<file path="src/rtl/daq_frame_reader_pkg.sv">
// Shared DAQ frame definitions: frame sync word, words per frame, byte order,
// reader FSM state encoding and a helper that picks a preamble byte in stream order.
package daq_frame_reader_pkg;

   localparam logic [15:0] DAQ_PREAMBLE  = 16'hAAAA;
   localparam int          DAQ_ADCCOUNT  = 8;
   localparam bit          DAQ_LSB_FIRST = 1'b1;

   typedef enum logic [1:0] {
      ST_HUNT  = 2'd0,
      ST_HUNT2 = 2'd1,
      ST_DATA  = 2'd2,
      ST_PRE   = 2'd3
   } daq_state_e;

   // Byte of the preamble as it leaves the FIFO: second=0 is the first byte read.
   function automatic logic [7:0] pre_byte(input logic [15:0] pre, input bit lsb_first,
                                           input bit second);
      pre_byte = (lsb_first ^ second) ? pre[7:0] : pre[15:8];
   endfunction

endpackage

</file>
<file path="src/rtl/daq_byte_assembler.sv">
// Rebuilds 16-bit words from a byte stream.
//  clk_i, reset_i   block clock, async active-low reset
//  byte_vld         byte_data is valid this cycle
//  byte_data        incoming byte
//  phase            0: first byte of a word, 1: second byte
//  word / word_stb  assembled word, valid while word_stb=1 (second byte cycle)
module daq_byte_assembler #(
   parameter bit LSB_FIRST = 1'b1
) (
   input  logic        clk_i,
   input  logic        reset_i,
   input  logic        byte_vld,
   input  logic [7:0]  byte_data,
   input  logic        phase,
   output logic [15:0] word,
   output logic        word_stb
);

   logic [7:0] first_q;

   always_ff @(posedge clk_i or negedge reset_i) begin
      if (!reset_i)                 first_q <= '0;
      else if (byte_vld && !phase)  first_q <= byte_data;
   end

   // The word is formed combinationally in the second-byte cycle so the top
   // can register it straight into its output stage.
   assign word     = LSB_FIRST ? {byte_data, first_q} : {first_q, byte_data};
   assign word_stb = byte_vld && phase;

endmodule

</file>
<file path="src/rtl/daq_frame_reader.sv">
// Drains the 8-bit DAQ FIFO read side, locks onto the frame preamble, and
// streams 16-bit ADC samples tagged with their channel on a valid/ready port.
//  clk_i, reset_i          FIFO read clock, async active-low reset
//  en_i                    allow new frames (only acts between frames)
//  fifo_empty_i/rdreq_o    FIFO read handshake, data returns one cycle after rdreq
//  fifo_data_i             FIFO read data
//  sample_o/chan_o         sample and channel, qualified by sample_valid_o
//  sample_valid_o/ready_i  output handshake
//  frame_done_o            pulse when the last word of a frame loads
//  sync_err_o              pulse on an expected-preamble mismatch
//  frame_count_o           completed frames, wraps
module daq_frame_reader
   import daq_frame_reader_pkg::*;
#(
   parameter int          ADCCOUNT  = DAQ_ADCCOUNT,
   parameter logic [15:0] PREAMBLE  = DAQ_PREAMBLE,
   parameter bit          LSB_FIRST = DAQ_LSB_FIRST,
   parameter int          FCNT_W    = 16
) (
   input  logic              clk_i,
   input  logic              reset_i,
   input  logic              en_i,
   input  logic              fifo_empty_i,
   output logic              fifo_rdreq_o,
   input  logic [7:0]        fifo_data_i,
   output logic [15:0]       sample_o,
   output logic [2:0]        chan_o,
   output logic              sample_valid_o,
   input  logic              sample_ready_i,
   output logic              frame_done_o,
   output logic              sync_err_o,
   output logic [FCNT_W-1:0] frame_count_o
);

   localparam logic [7:0] P1       = pre_byte(PREAMBLE, LSB_FIRST, 1'b0);
   localparam logic [7:0] P2       = pre_byte(PREAMBLE, LSB_FIRST, 1'b1);
   localparam logic [2:0] CH_LAST  = 3'(ADCCOUNT - 1);

   daq_state_e        state_q, state_d;
   logic              rd_pend_q;
   logic              ph_q, ph_d;        // phase of the next byte to arrive in DATA/PRE
   logic [2:0]        chan_q, chan_d;
   logic [15:0]       smp_d;
   logic [2:0]        ch_d;
   logic              vld_d, done_d, err_d;
   logic [FCNT_W-1:0] fcnt_d;
   logic [15:0]       word;
   logic              word_stb;
   logic              en_ok, stall;

   daq_byte_assembler #(.LSB_FIRST(LSB_FIRST)) u_asm (
      .clk_i     (clk_i),
      .reset_i   (reset_i),
      .byte_vld  (rd_pend_q && (state_q == ST_DATA)),
      .byte_data (fifo_data_i),
      .phase     (ph_q),
      .word      (word),
      .word_stb  (word_stb)
   );

   // With at most one byte in flight, the byte being requested now is the 2nd
   // byte of a word exactly when rd_pend_q ^ ph_q in DATA. Holding that fetch
   // while the output is occupied means the load never collides with a stall.
   assign en_ok        = (state_q == ST_DATA) ? 1'b1 : en_i;
   assign stall        = (state_q == ST_DATA) && (rd_pend_q ^ ph_q) &&
                         sample_valid_o && !sample_ready_i;
   assign fifo_rdreq_o = reset_i && !fifo_empty_i && en_ok && !stall;

   always_ff @(posedge clk_i or negedge reset_i) begin
      if (!reset_i) begin
         state_q        <= ST_HUNT;
         rd_pend_q      <= 1'b0;
         ph_q           <= 1'b0;
         chan_q         <= '0;
         sample_o       <= '0;
         chan_o         <= '0;
         sample_valid_o <= 1'b0;
         frame_done_o   <= 1'b0;
         sync_err_o     <= 1'b0;
         frame_count_o  <= '0;
      end else begin
         state_q        <= state_d;
         rd_pend_q      <= fifo_rdreq_o;
         ph_q           <= ph_d;
         chan_q         <= chan_d;
         sample_o       <= smp_d;
         chan_o         <= ch_d;
         sample_valid_o <= vld_d;
         frame_done_o   <= done_d;
         sync_err_o     <= err_d;
         frame_count_o  <= fcnt_d;
      end
   end

   always_comb begin
      state_d = state_q;
      ph_d    = ph_q;
      chan_d  = chan_q;
      smp_d   = sample_o;
      ch_d    = chan_o;
      vld_d   = sample_valid_o && !sample_ready_i;
      done_d  = 1'b0;
      err_d   = 1'b0;
      fcnt_d  = frame_count_o;
      if (rd_pend_q) begin
         unique case (state_q)
            ST_HUNT: if (fifo_data_i == P1) state_d = ST_HUNT2;
            ST_HUNT2: begin
               if (fifo_data_i == P2) begin
                  state_d = ST_DATA;
                  chan_d  = '0;
                  ph_d    = 1'b0;
               end else if (fifo_data_i != P1) begin
                  state_d = ST_HUNT;
               end
            end
            ST_DATA: begin
               ph_d = !ph_q;
               if (word_stb) begin
                  smp_d = word;
                  ch_d  = chan_q;
                  vld_d = 1'b1;
                  if (chan_q == CH_LAST) begin
                     done_d  = 1'b1;
                     fcnt_d  = frame_count_o + FCNT_W'(1);
                     chan_d  = '0;
                     state_d = ST_PRE;
                  end else begin
                     chan_d = chan_q + 3'd1;
                  end
               end
            end
            ST_PRE: begin
               if (!ph_q) begin
                  if (fifo_data_i == P1) ph_d = 1'b1;
                  else begin
                     err_d   = 1'b1;
                     state_d = ST_HUNT;
                  end
               end else begin
                  ph_d = 1'b0;
                  if (fifo_data_i == P2) begin
                     state_d = ST_DATA;
                     chan_d  = '0;
                  end else begin
                     err_d   = 1'b1;
                     state_d = (fifo_data_i == P1) ? ST_HUNT2 : ST_HUNT;
                  end
               end
            end
            default: state_d = ST_HUNT;
         endcase
      end
   end

endmodule
</file>
<file path="config.mk">
export PLATFORM = ihp-sg13g2
export DESIGN_NAME = daq_frame_reader
export DESIGN_NICKNAME = d
export VERILOG_FILES = /design/src/rtl/daq_frame_reader_pkg.sv /design/src/rtl/daq_byte_assembler.sv /design/src/rtl/daq_frame_reader.sv
export SDC_FILE = /design/constraint.sdc
export NUM_CORES = 1
export LEC_CHECK = 0
export BUFFER_PORTS_ARGS = -buffer_cell sg13g2_buf_2
export CAP_MARGIN = 20
export CORE_MARGIN = 20
export CORE_UTILIZATION = 54
export DETAILED_ROUTE_END_ITERATION = 16
export PLACE_DENSITY = 0.83
export REMOVE_ABC_BUFFERS = 1
export SLEW_MARGIN = 20
export SYNTH_ARGS = -nofsm -noshare
export SYNTH_HDL_FRONTEND = slang
export SYNTH_SLANG_ARGS = --single-unit
export TNS_END_PERCENT = 20
</file>
<file path="constraint.sdc">
create_clock -name clk_i -period 1.65 [get_ports clk_i]
set_input_delay 0.0825 -clock clk_i [delete_from_list [all_inputs] [get_ports clk_i]]
set_output_delay 0.0825 -clock clk_i [all_outputs]
set_load 0.005 [all_outputs]
</file>
# Word-level counts from Yosys, hierarchy flattened
# Cells that the tools add are included.
# totals
out_inout_bits,39
inputBits,13
wordCells,77
regBits,53
# op_classes
n_bitwise,1
n_reduce_logical,21
n_mux,29
eq_ne,13
n_addsub,2
# op_table
operator,count
adder 16 x 1 -> 16 bit (second input constant),1
two-way mux 2 bit,8
two-way mux 1 bit,14
two-way mux 3 bit,4
logical AND 1 bit,10
one-hot mux 3 bit (3 select lines),1
equality test 8 bit (second input constant),1
!= test 8 bit (second input constant),1
one-hot mux 2 bit (4 select lines),1
AND reduction 4 bit,2
!= test 2 bit (second input constant),3
!= test 3 bit (second input constant),2
AND reduction 3 bit,2
AND reduction 6 bit,1
equality test 2 bit (second input constant),2
logical NOT 1 bit,4
!= test 2 x 1 -> 1 bit (second input constant),2
adder 3 x 1 -> 3 bit (second input constant),1
equality test 3 bit (second input constant),1
one-hot mux 1 bit (3 select lines),1
nonzero test 3 bit,1
equality test 2 x 1 -> 1 bit (second input constant),1
logical NOT 2 bit,1
XOR 1 bit,1

# Longest topological paths before layout
# Gate-level depths: netlist of run 1.
# depth
word_depth,6
depth_mapped,7

# Modules after synthesis
# A second synthesis of run 1 with hierarchy kept.
# hier_totals
hier_cells,187
hier_area_um2,4234.8
# modules_own_cells
mod,cells_each,n_inst,seq_area_each_um2,area_per_inst_um2
daq_frame_reader,160,1,2204.5,3594.3
daq_byte_assembler,27,1,391.9,640.5

# Worst setup path before layout of run 1
# No wires, ideal clock.
# synth_timing
path_type,register -> register
startpoint,reg state_q[0]
endpoint,reg frame_count_o[14]
stages_incl_launch_ff,8
n_path_buf,2
setup_time_ns,0.123
slack_ns,0.454
t_required_ns,1.527
t_arrival_ns,1.073
cell_sequence,dfrbpq_1 -> buf_16 -> nand2b_2 -> nor3_2 -> and4_1 -> buf_8 -> nand4_1 -> xnor2_1
# synth_between
elab_chain_len,4
# synth_rtl
item,line_no,source
"start, declared",daq_frame_reader.sv:39,"daq_state_e state_q, state_d;"
"start signal, assigned",daq_frame_reader.sv:82,state_q <= state_d;
equality test 2 bit *,"daq_frame_reader.sv:54, daq_frame_reader.sv:106",
logical AND 1 bit,daq_frame_reader.sv:54,".byte_vld (rd_pend_q && (state_q == ST_DATA)),"
logical AND 1 bit,daq_byte_assembler.sv:29,assign word_stb = byte_vld && phase;
AND reduction 4 bit (no source line) *,--,
"end signal, assigned",daq_frame_reader.sv:91,frame_count_o <= fcnt_d;
"end, declared",daq_frame_reader.sv:32,output logic [FCNT_W-1:0] frame_count_o
# Every way passes the cells marked *; elsewhere a longest branch is shown, timed or not.
# A chain may end at the register's enable or synchronous reset.

# Worst setup path after layout of run 1
# layout_timing
startpoint,reg chan_q[0]
endpoint,reg frame_count_o[15]
# layout_between
elab_chain_len,2
# layout_rtl
item,line_no,source
"start, declared",daq_frame_reader.sv:42,"logic [2:0] chan_q, chan_d;"
"start signal, assigned",daq_frame_reader.sv:85,chan_q <= chan_d;
equality test 3 bit,daq_frame_reader.sv:123,if (chan_q == CH_LAST) begin
AND reduction 4 bit (no source line),--,
# No other way between the ends.

==> results of run 1 <==
-- layer usage --
metal | wire, um | vias up
Metal1 | - | 800
Metal2 | 3830 | 628
Metal3 | 2740 | 12
Metal4 | 49 | 0
Metal5 | 0 | -
-- cell usage in the layout (no fill, tap or decap), types with 6 or more instances in the layout --
cell	count
dfrbpq_1	53
buf_2	52
mux2_1	28
buf_1	16
nand2_1	12
xnor2_1	12
buf_4	9
inv_1	8
o21ai_1	8
nand3_1	6
a21oi_1	6
-- metrics by stage --
stage | power (uW) | utilization (%) | cell area [um^2]
floorplan | 1790 | - | 4000
global placement | 1830 | 63.2 | 4590
detailed placement | 1830 | 63.2 | 4590
CTS | 2280 | 65.5 | 4760
global route | 2330 | 65.5 | 4760
finish | 2270 | 65.5 | 4760
-- repair_timing --
item	4_1_cts	5_1_grt
endpoints found under the setup margin	0	0
hold buffers	1	0
hold endpoints to repair	1	0
setup buffers	0	0
-- state kept, by name, indices dropped and copies added (netlist names) --
name	flops
chan_o	3
chan_q	3
frame_count_o	16
frame_done_o	1
ph_q	1
rd_pend_q	1
sample_o	16
sample_valid_o	1
state_q	2
sync_err_o	1
u_asm.first_q	8
-- how the worst max path moves through the flow --
stage	startpoint	to	slack [ns]	cells after the start
global placement	chan_q[0]	frame_count_o[14]	0.43	5
floorplan	rd_pend_q	state_q[0]	0.11	5
CTS	chan_q[0]	frame_count_o[14]	0.43	5
finish	chan_q[0]	frame_count_o[15]	0.42	5
detailed placement	chan_q[0]	frame_count_o[14]	0.44	5
global route	chan_q[0]	frame_count_o[15]	0.35	5
-- kinds of logic after synthesis --
| kind of cell | after synthesis | synth area share [%] |
|---|---|---|
| AND/OR/NAND/NOR | 51 | 11.5 |
| XOR/XNOR | 17 | 5.96 |
| multiplexers | 28 | 12.3 |
| AO/OA/AOI/OAI | 16 | 3.63 |
| flip-flops | 53 | 62.7 |
| buffers and inverters | 12 | 3.99 |
-- critical path: stages (launching register included) --
cell      delay [ns]
dfrbpq_1        0.27
nand4_1         0.16
nor3_2          0.12
and4_1          0.29
nand4_1         0.17
xnor2_1         0.11
-- layout make-up --
class | instances | area [um^2]
Timing Repair Buffer | 69 | 604
Fill cell | 350 | 2510
Multi-Input combinational cell | 112 | 1380
Clock buffer | 9 | 131
Clock inverter | 3 | 16.3
Inverter | 5 | 27.2
Sequential cell | 53 | 2600
-- power by group through the flow --
stage	logic, uW	clock network, uW	registers [uW]
floorplan	17.8	0	1770
global placement	61.4	0	1770
detailed placement	62.2	0	1770
CTS	64.2	475	1740
global route	69.9	511	1740
finish	63.2	458	1750
==> impl_metrics.toml, run 1 <==
[placement]
dpl.cell_count = 238
gp_congestion = 0.518
place_ws_ns = 0.439
place_hpwl_um = 5190
io_buffers = 51

[cells_and_area]
drive_above_1_share_pct = 25.1
n_antenna_cell = 0
area_growth_pct = 14.8
instances_no_fill = 251
num-nets-final = 263

[sta]
fmax_mhz = 811
hold_viol = 0
worst_pin_slew_ns = 0.276
grt_setup_unrepaired = "no"
fin_crit_sh_pct = 74.7
fin_skew_ns = 0.00486
slew_headroom_pct = 89.0
setup_viol = 0
report.final.slew_viol_count = 0
setup-tns-final_ns = 0
whs_ns = 0.0582
period_minus_slack_ns = 1.23
timing.final.ws_setup_ns = 0.417
drv_fanout = 0

[logic_synthesis]
yosys-top-cells-count = "53 x dfrbpq_1, 28 x mux2_1, 12 x nand2_1, 12 x xnor2_1, 8 x o21ai_1"
ys_seq_elements = 53
yosys.area.top_type_share_pct = 62.7
synth_cells = 177
ys_top_cells_by_area = "dfrbpq_1 63%, mux2_1 12%, xnor2_1 4.2%, nand2_1 2.1%, o21ai_1 1.8%"
yosysTopAreaCell = "dfrbpq_1"
synth_most_common_cell = "dfrbpq_1"
syn_area_per_cell_um2 = 23.4
yosysUniqueCellTypes = 26
yosysWarnings = 1
synth-main-ff-cell = "dfrbpq_1"
syn_area_mm2 = 0.00414
yosysSeqAreaShare_pct = 62.7

[pwr]
p_sw_uw = 295
pwr-share-seq_pct = 77.0
p_clk_share_pct = 20.2
p_int_uw = 1970
power.static_leakage_uw = 0.184
peakVddDrop_mv = 2.22
combPwrFrac_pct = 2.8
cellPowerDensity_mw_per_mm2 = 477
switching_share_pct = 13.0

[worst_setup_path]
critPathLaunchType = "register"
cp_max_fo = 8
crit_type = "register to register"
r2r_start = "chan_q[0]"
end_kind = "register"
required_ns = 1.76
r2r-end = "frame_count_o[15]"
regToRegSetupSlack_ns = 0.42
arrival_ns = 1.34
r2r_cells = 5

[hold_path]
holdPathEnd = "sample_o[14]"
hold_path_depth = 2
hp-start = "fifo_data_i[6]"
worstHoldPathType = "input pin to register"

[grt]
grt_max_degree = 9
grt_use_metal4_pct = 0
grt_pass1_vias = 1533
use_metal3_pct = 8.69
metal2_usage_pct = 15.7
grt-ovfl-total = 0
grt_busiest_layer = "Metal2"
grt.total_usage_pct = 5.88
antenna_found_initial = 0
grt_pass1_wl_um = 10300

[drt]
drt-wirelength-per-cell_um = 26.4
vias = 1440
dr.pass1.iters = 4
antenna_left = 0
drt_wl_total_um = 6620
drt-vias-per-instance = 5.74
drc = 0
drtIter0Drc = 59

[status]
status = "finished clean"

[floorplan]
rows = 22
die_y_um = 128
io_pins = 52
core_mm2 = 0.00726
die-width_um = 128
n_tap_cell = 0
die-area_mm2 = 0.0163
start_util_pct = 57.0

[cts]
htreeDepth = 3
clk_pin_slew_worst_paths_ns = 0.05
worstSkewPairLatency_ns = 0.23
cts_buffers = 9
cts_tree = "built"
cts_buffer_depth = 2
cts_resized = 0
cts.sinks = 53
cts-root-buf = "buf_4"

[flow_run]
cap_violations = 0
No activity file was read; power rests on OpenSTA's default activity.
==> inputs of run 2 (changes only) <==
clock period = 1.15 ns   (was 1.65 ns; I/O delays follow)
==> impl_metrics.toml, run 2 (synthesis gave the netlist of run 1 again) <==
[sta]
fin_skew_ns = 0.00598
slew_headroom_pct = 93.2
whs_ns = 0.0387
worst_pin_slew_ns = 0.170
grt_setup_unrepaired = "yes"
period_minus_slack_ns = 1.10
report.final.slew_viol_count = 0
fmax_mhz = 909
drv_fanout = 0
hold_viol = 0
setup_viol = 0
timing.final.ws_setup_ns = 0.0495
fin_crit_sh_pct = 95.7
setup-tns-final_ns = 0

[placement]
place_hpwl_um = 5710
place_ws_ns = -0.0305
io_buffers = 51
gp_congestion = 0.518
postPlaceCellArea_mm2 = 0.00472

[grt]
grt-ovfl-total = 0
grt_pass1_wl_um = 10800
grt_max_degree = 9
grt.total_usage_pct = 6.05
antenna_found_initial = 0
grt_pass1_vias = 1651

[cells_and_area]
drive_above_1_share_pct = 29.7
n_antenna_cell = 0
multi_input_area_mm2 = 0.00139
area_growth_pct = 18.8
final_cell_mix = "57 x buf_2, 50 x dfrbpq_1, 28 x mux2_1"
reg.largest.list = "frame_count_o: 16 flops, sample_o: 16 flops, u_asm.first_q: 8 flops"
fillers = 346
finalInstanceArea_mm2 = 0.00492
final_common_cell = "buf_2"
area.sequential_mm2 = 0.00260
num-nets-final = 275

[drt]
drc = 0
drt-wirelength-per-cell_um = 26.9
wl_metal2_um = 4120
wl_metal3_um = 2860
dr.max_layer_used = "Metal4"
vias = 1546
drt-vias-per-instance = 5.88
drt_wl_total_um = 7070
dr.pass1.iters = 4
wl_metal4_um = 83
antenna_left = 0
drtIter0Drc = 67

[worst_setup_path]
arrival_ns = 1.20
slowest_delay_ns = 0.23
required_ns = 1.25
slowest_stage = "and4_2"
end_kind = "register"
r2r_start = "state_q[0]"
r2r_cells = 5
cp_cell_sequence = "nand2b_2, nor3_2, and4_2, nand4_1, xnor2_1"
regToRegSetupSlack_ns = 0.05
crit_type = "register to register"
cp_max_fo = 7
startpoint = "state_q[0]"
critPathLaunchType = "register"
crit_path_end = "frame_count_o[15]"
r2r-end = "frame_count_o[15]"

[cts]
worstSkewPairLatency_ns = 0.22
cts_buffers = 9
clk_pin_slew_worst_paths_ns = 0.05
cts_buffer_depth = 2
htreeDepth = 3
cts-root-buf = "buf_4"
cts.sinks = 53
cts_tree = "built"

[floorplan]
start_util_pct = 57.0
rows = 22
n_tap_cell = 0
die-width_um = 128
die_y_um = 128
io_pins = 52
die-area_mm2 = 0.0163
core_mm2 = 0.00726

[pwr]
peakVddDrop_mv = 8.51
p_total_uw = 3270
cellPowerDensity_mw_per_mm2 = 665
power.static_leakage_uw = 0.177

[status]
status = "finished clean"

[hold_path]
worstHoldPathType = "input pin to register"
hp-start = "fifo_data_i[0]"

[flow_run]
cap_violations = 0
[run 2: where the power goes]
part           switching, uW  internal [uW]  total [uW]
sequential              10.3           2490        2500
clock                    369            296         666
combinational           55.7           50.4         106
total                    435           2840        3270
[run 2: worst max-delay path, delay by kind of cell (launching register included)]
| family | cells | cell delay [ns] |
|---|---|---|
| AND/OR/NAND/NOR | 4 | 0.65 |
| flip-flops | 1 | 0.20 |
| XOR/XNOR | 1 | 0.13 |
[run 2: per-stage QoR]
stage,instances,util [%]
detailed placement,248,65.0
finish,263,67.8
global route,263,67.8
floorplan,170,-
global placement,248,65.0
CTS,261,67.3
[run 2: worst min path at each step]
stage                                   to  slack, ns  cells after the start
after floorplan                  rd_pend_q       0.13                      1
after detailed placement         rd_pend_q       0.20                      2
after global routing      u_asm.first_q[6]       0.03                      2
final                          sample_o[8]       0.04                      2
after CTS                      sample_o[8]       0.03                      2
after global placement           rd_pend_q       0.20                      2
[run 2: metal layers]
| metal | global-route usage (%) | vias to the layer above |
|---|---|---|
| Metal1 | - | 828 |
| Metal2 | 16.1 | 695 |
| Metal3 | 8.97 | 23 |
| Metal4 | 0 | 0 |
| Metal5 | 0 | - |
[run 2: final cells by class]
class | count | share of cell area (%)
timing repair buffer | 81 | 15.4
sequential | 53 | 52.9
multi-input combinational | 112 | 28.2
clock inverter | 3 | 0.332
clock buffer | 9 | 2.65
inverter | 5 | 0.553
[run 2: repair_timing]
action	in CTS	in global routing
setup buffers	0	2
endpoints found under the setup margin	1	3
pin swaps	1	2
endpoints found under the hold margin	1	0
resized for setup	1	8
gates cloned	0	0
hold buffers	1	0
==> inputs of run 3 (changes only) <==
CELL_PAD_IN_SITES_DETAIL_PLACEMENT = 0   (was unset)
CELL_PAD_IN_SITES_GLOBAL_PLACEMENT = 1   (was unset)
CORE_UTILIZATION = 45   (was 54)
==> impl_metrics.toml, run 3 (synthesis gave the netlist of run 1 again) <==
[status]
status = "finished clean"

[floorplan]
die-area_mm2 = 0.0185
n_tap_cell = 0
rows = 24
die_y_um = 136
die-width_um = 136
io_pins = 52
core_mm2 = 0.00867
start_util_pct = 47.8

[worst_setup_path]
path_common_cell = "buf_2"
slowest_delay_ns = 0.20
critPathLaunchType = "register"
critPathTopFamily = "buffers and inverters"
slowest_stage = "dfrbpq_1"
path_buf_inv = 2
arrival_ns = 1.01
cp_cell_sequence = "buf_2, xor2_1, nand4_1, o21ai_1, nor3_2, buf_2"
required_ns = 1.09
end_kind = "output port"
cp_max_fo = 7
crit_type = "register to output port"

[flow_run]
cap_violations = 0

[sta]
slew_headroom_pct = 82.8
report.final.slew_viol_count = 0
whs_ns = 0.0316
worst_pin_slew_ns = 0.431
setup_viol = 0
drv_fanout = 0
period_minus_slack_ns = 1.06
fin_crit_sh_pct = 92.6
hold_viol = 0
grt_setup_unrepaired = "yes"
fin_skew_ns = 0.00783
fmax_mhz = 939

[cells_and_area]
final_cell_mix = "56 x buf_2, 53 x dfrbpq_1, 28 x mux2_1"
final_common_cell = "buf_2"
final_util_pct = 56.6
drive_above_1_share_pct = 28.0
num-nets-final = 276
finalInstanceArea_mm2 = 0.00490
n_antenna_cell = 0
fillers = 458
area_growth_pct = 18.4
reg.largest.list = "frame_count_o: 16 flops, sample_o: 16 flops, u_asm.first_q: 8 flops"

[cts]
cts-root-buf = "buf_4"
cts_buffer_depth = 2
clk_pin_slew_worst_paths_ns = 0.05
cts_buffers = 9
worstSkewPairLatency_ns = 0.23
cts.sinks = 53
cts_tree = "built"
htreeDepth = 3

[drt]
drt-wirelength-per-cell_um = 26.0
drc = 0
drt_wl_total_um = 6860
vias = 1498
drt-vias-per-instance = 5.67
drtIter0Drc = 72
antenna_left = 0
dr.pass1.iters = 5

[grt]
antenna_found_initial = 0
metal2_usage_pct = 13.6
grt_use_metal4_pct = 0
grt-ovfl-total = 0
grt_max_degree = 9
grt_busiest_layer = "Metal2"
grt_pass1_vias = 1603
use_metal3_pct = 8.41
grt_pass1_wl_um = 10600
grt.total_usage_pct = 5.35

[pwr]
power.static_leakage_uw = 0.265
pwr-share-seq_pct = 76.3
peakVddDrop_mv = 6.21
p_sw_uw = 440
p_total_uw = 3270
switching_share_pct = 13.4
cellPowerDensity_mw_per_mm2 = 668
p_clk_share_pct = 20.5
combPwrFrac_pct = 3.2
p_int_uw = 2830

[placement]
postPlaceCellArea_mm2 = 0.00472
gp_congestion = 0.493
io_buffers = 51
place_hpwl_um = 5460

[hold_path]
worstHoldPathType = "input pin to register"
run 3: path summary, 6_finish.rpt:
path	end	start	cells after the start	slack, ns
min in group asynchronous	frame_done_o	reset_i	1	0.06
max in group asynchronous	sample_o[5]	reset_i	3	0.67
min reg2reg	frame_count_o[15]	frame_count_o[15]	1	0.29
max	fifo_rdreq_o	rd_pend_q	6	0.09
max reg2reg	u_asm.first_q[2]	state_q[1]	3	0.09
min	u_asm.first_q[7]	fifo_data_i[7]	2	0.03
run 3: per-stage QoR:
step                      setup slack, ns  TNS [ns]  instances
after global routing             -0.00286  -0.00286        264
after floorplan                    -0.389     -7.10        170
after detailed placement           0.0481         0        251
final                              0.0851         0        264
after CTS                          0.0251         0        264
after global placement             0.0384         0        251
run 3: routing by layer:
metal	routed length, um	vias up
Metal5	0	-
Metal4	58	0
Metal3	2990	14
Metal2	3810	659
Metal1	-	825
run 3: power by group through the flow:
stage / combinational [uW] / clock [uW] / sequential [uW]
floorplan: 25.6 / 0 / 2540
global placement: 100 / 0 / 2530
detailed placement: 102 / 0 / 2530
CTS: 104 / 693 / 2500
global route: 114 / 754 / 2500
finish: 104 / 671 / 2500
run 3: area by class of cell:
cell class,count,area (um^2),share of cell area (%)
clock inverters,3,16.3,0.333
multi-input cells,112,1400,28.5
inverters,5,27.2,0.555
flip-flops and latches,53,2600,52.9
repair buffers,82,737,15.0
clock buffers,9,131,2.66
run 3: timing repair:
action                     4_1_cts  5_1_grt
hold buffers                     1        0
setup endpoints to repair        0       11
resized for setup                0        6
hold endpoints to repair         1        0
setup buffers                    0        0
run 3: worst reg2reg max path, stage delays in order (launching register included):
cell	delay [ns]
dfrbpq_1	0.21
nor2b_1	0.13
nand3_1	0.38
mux2_1	0.22
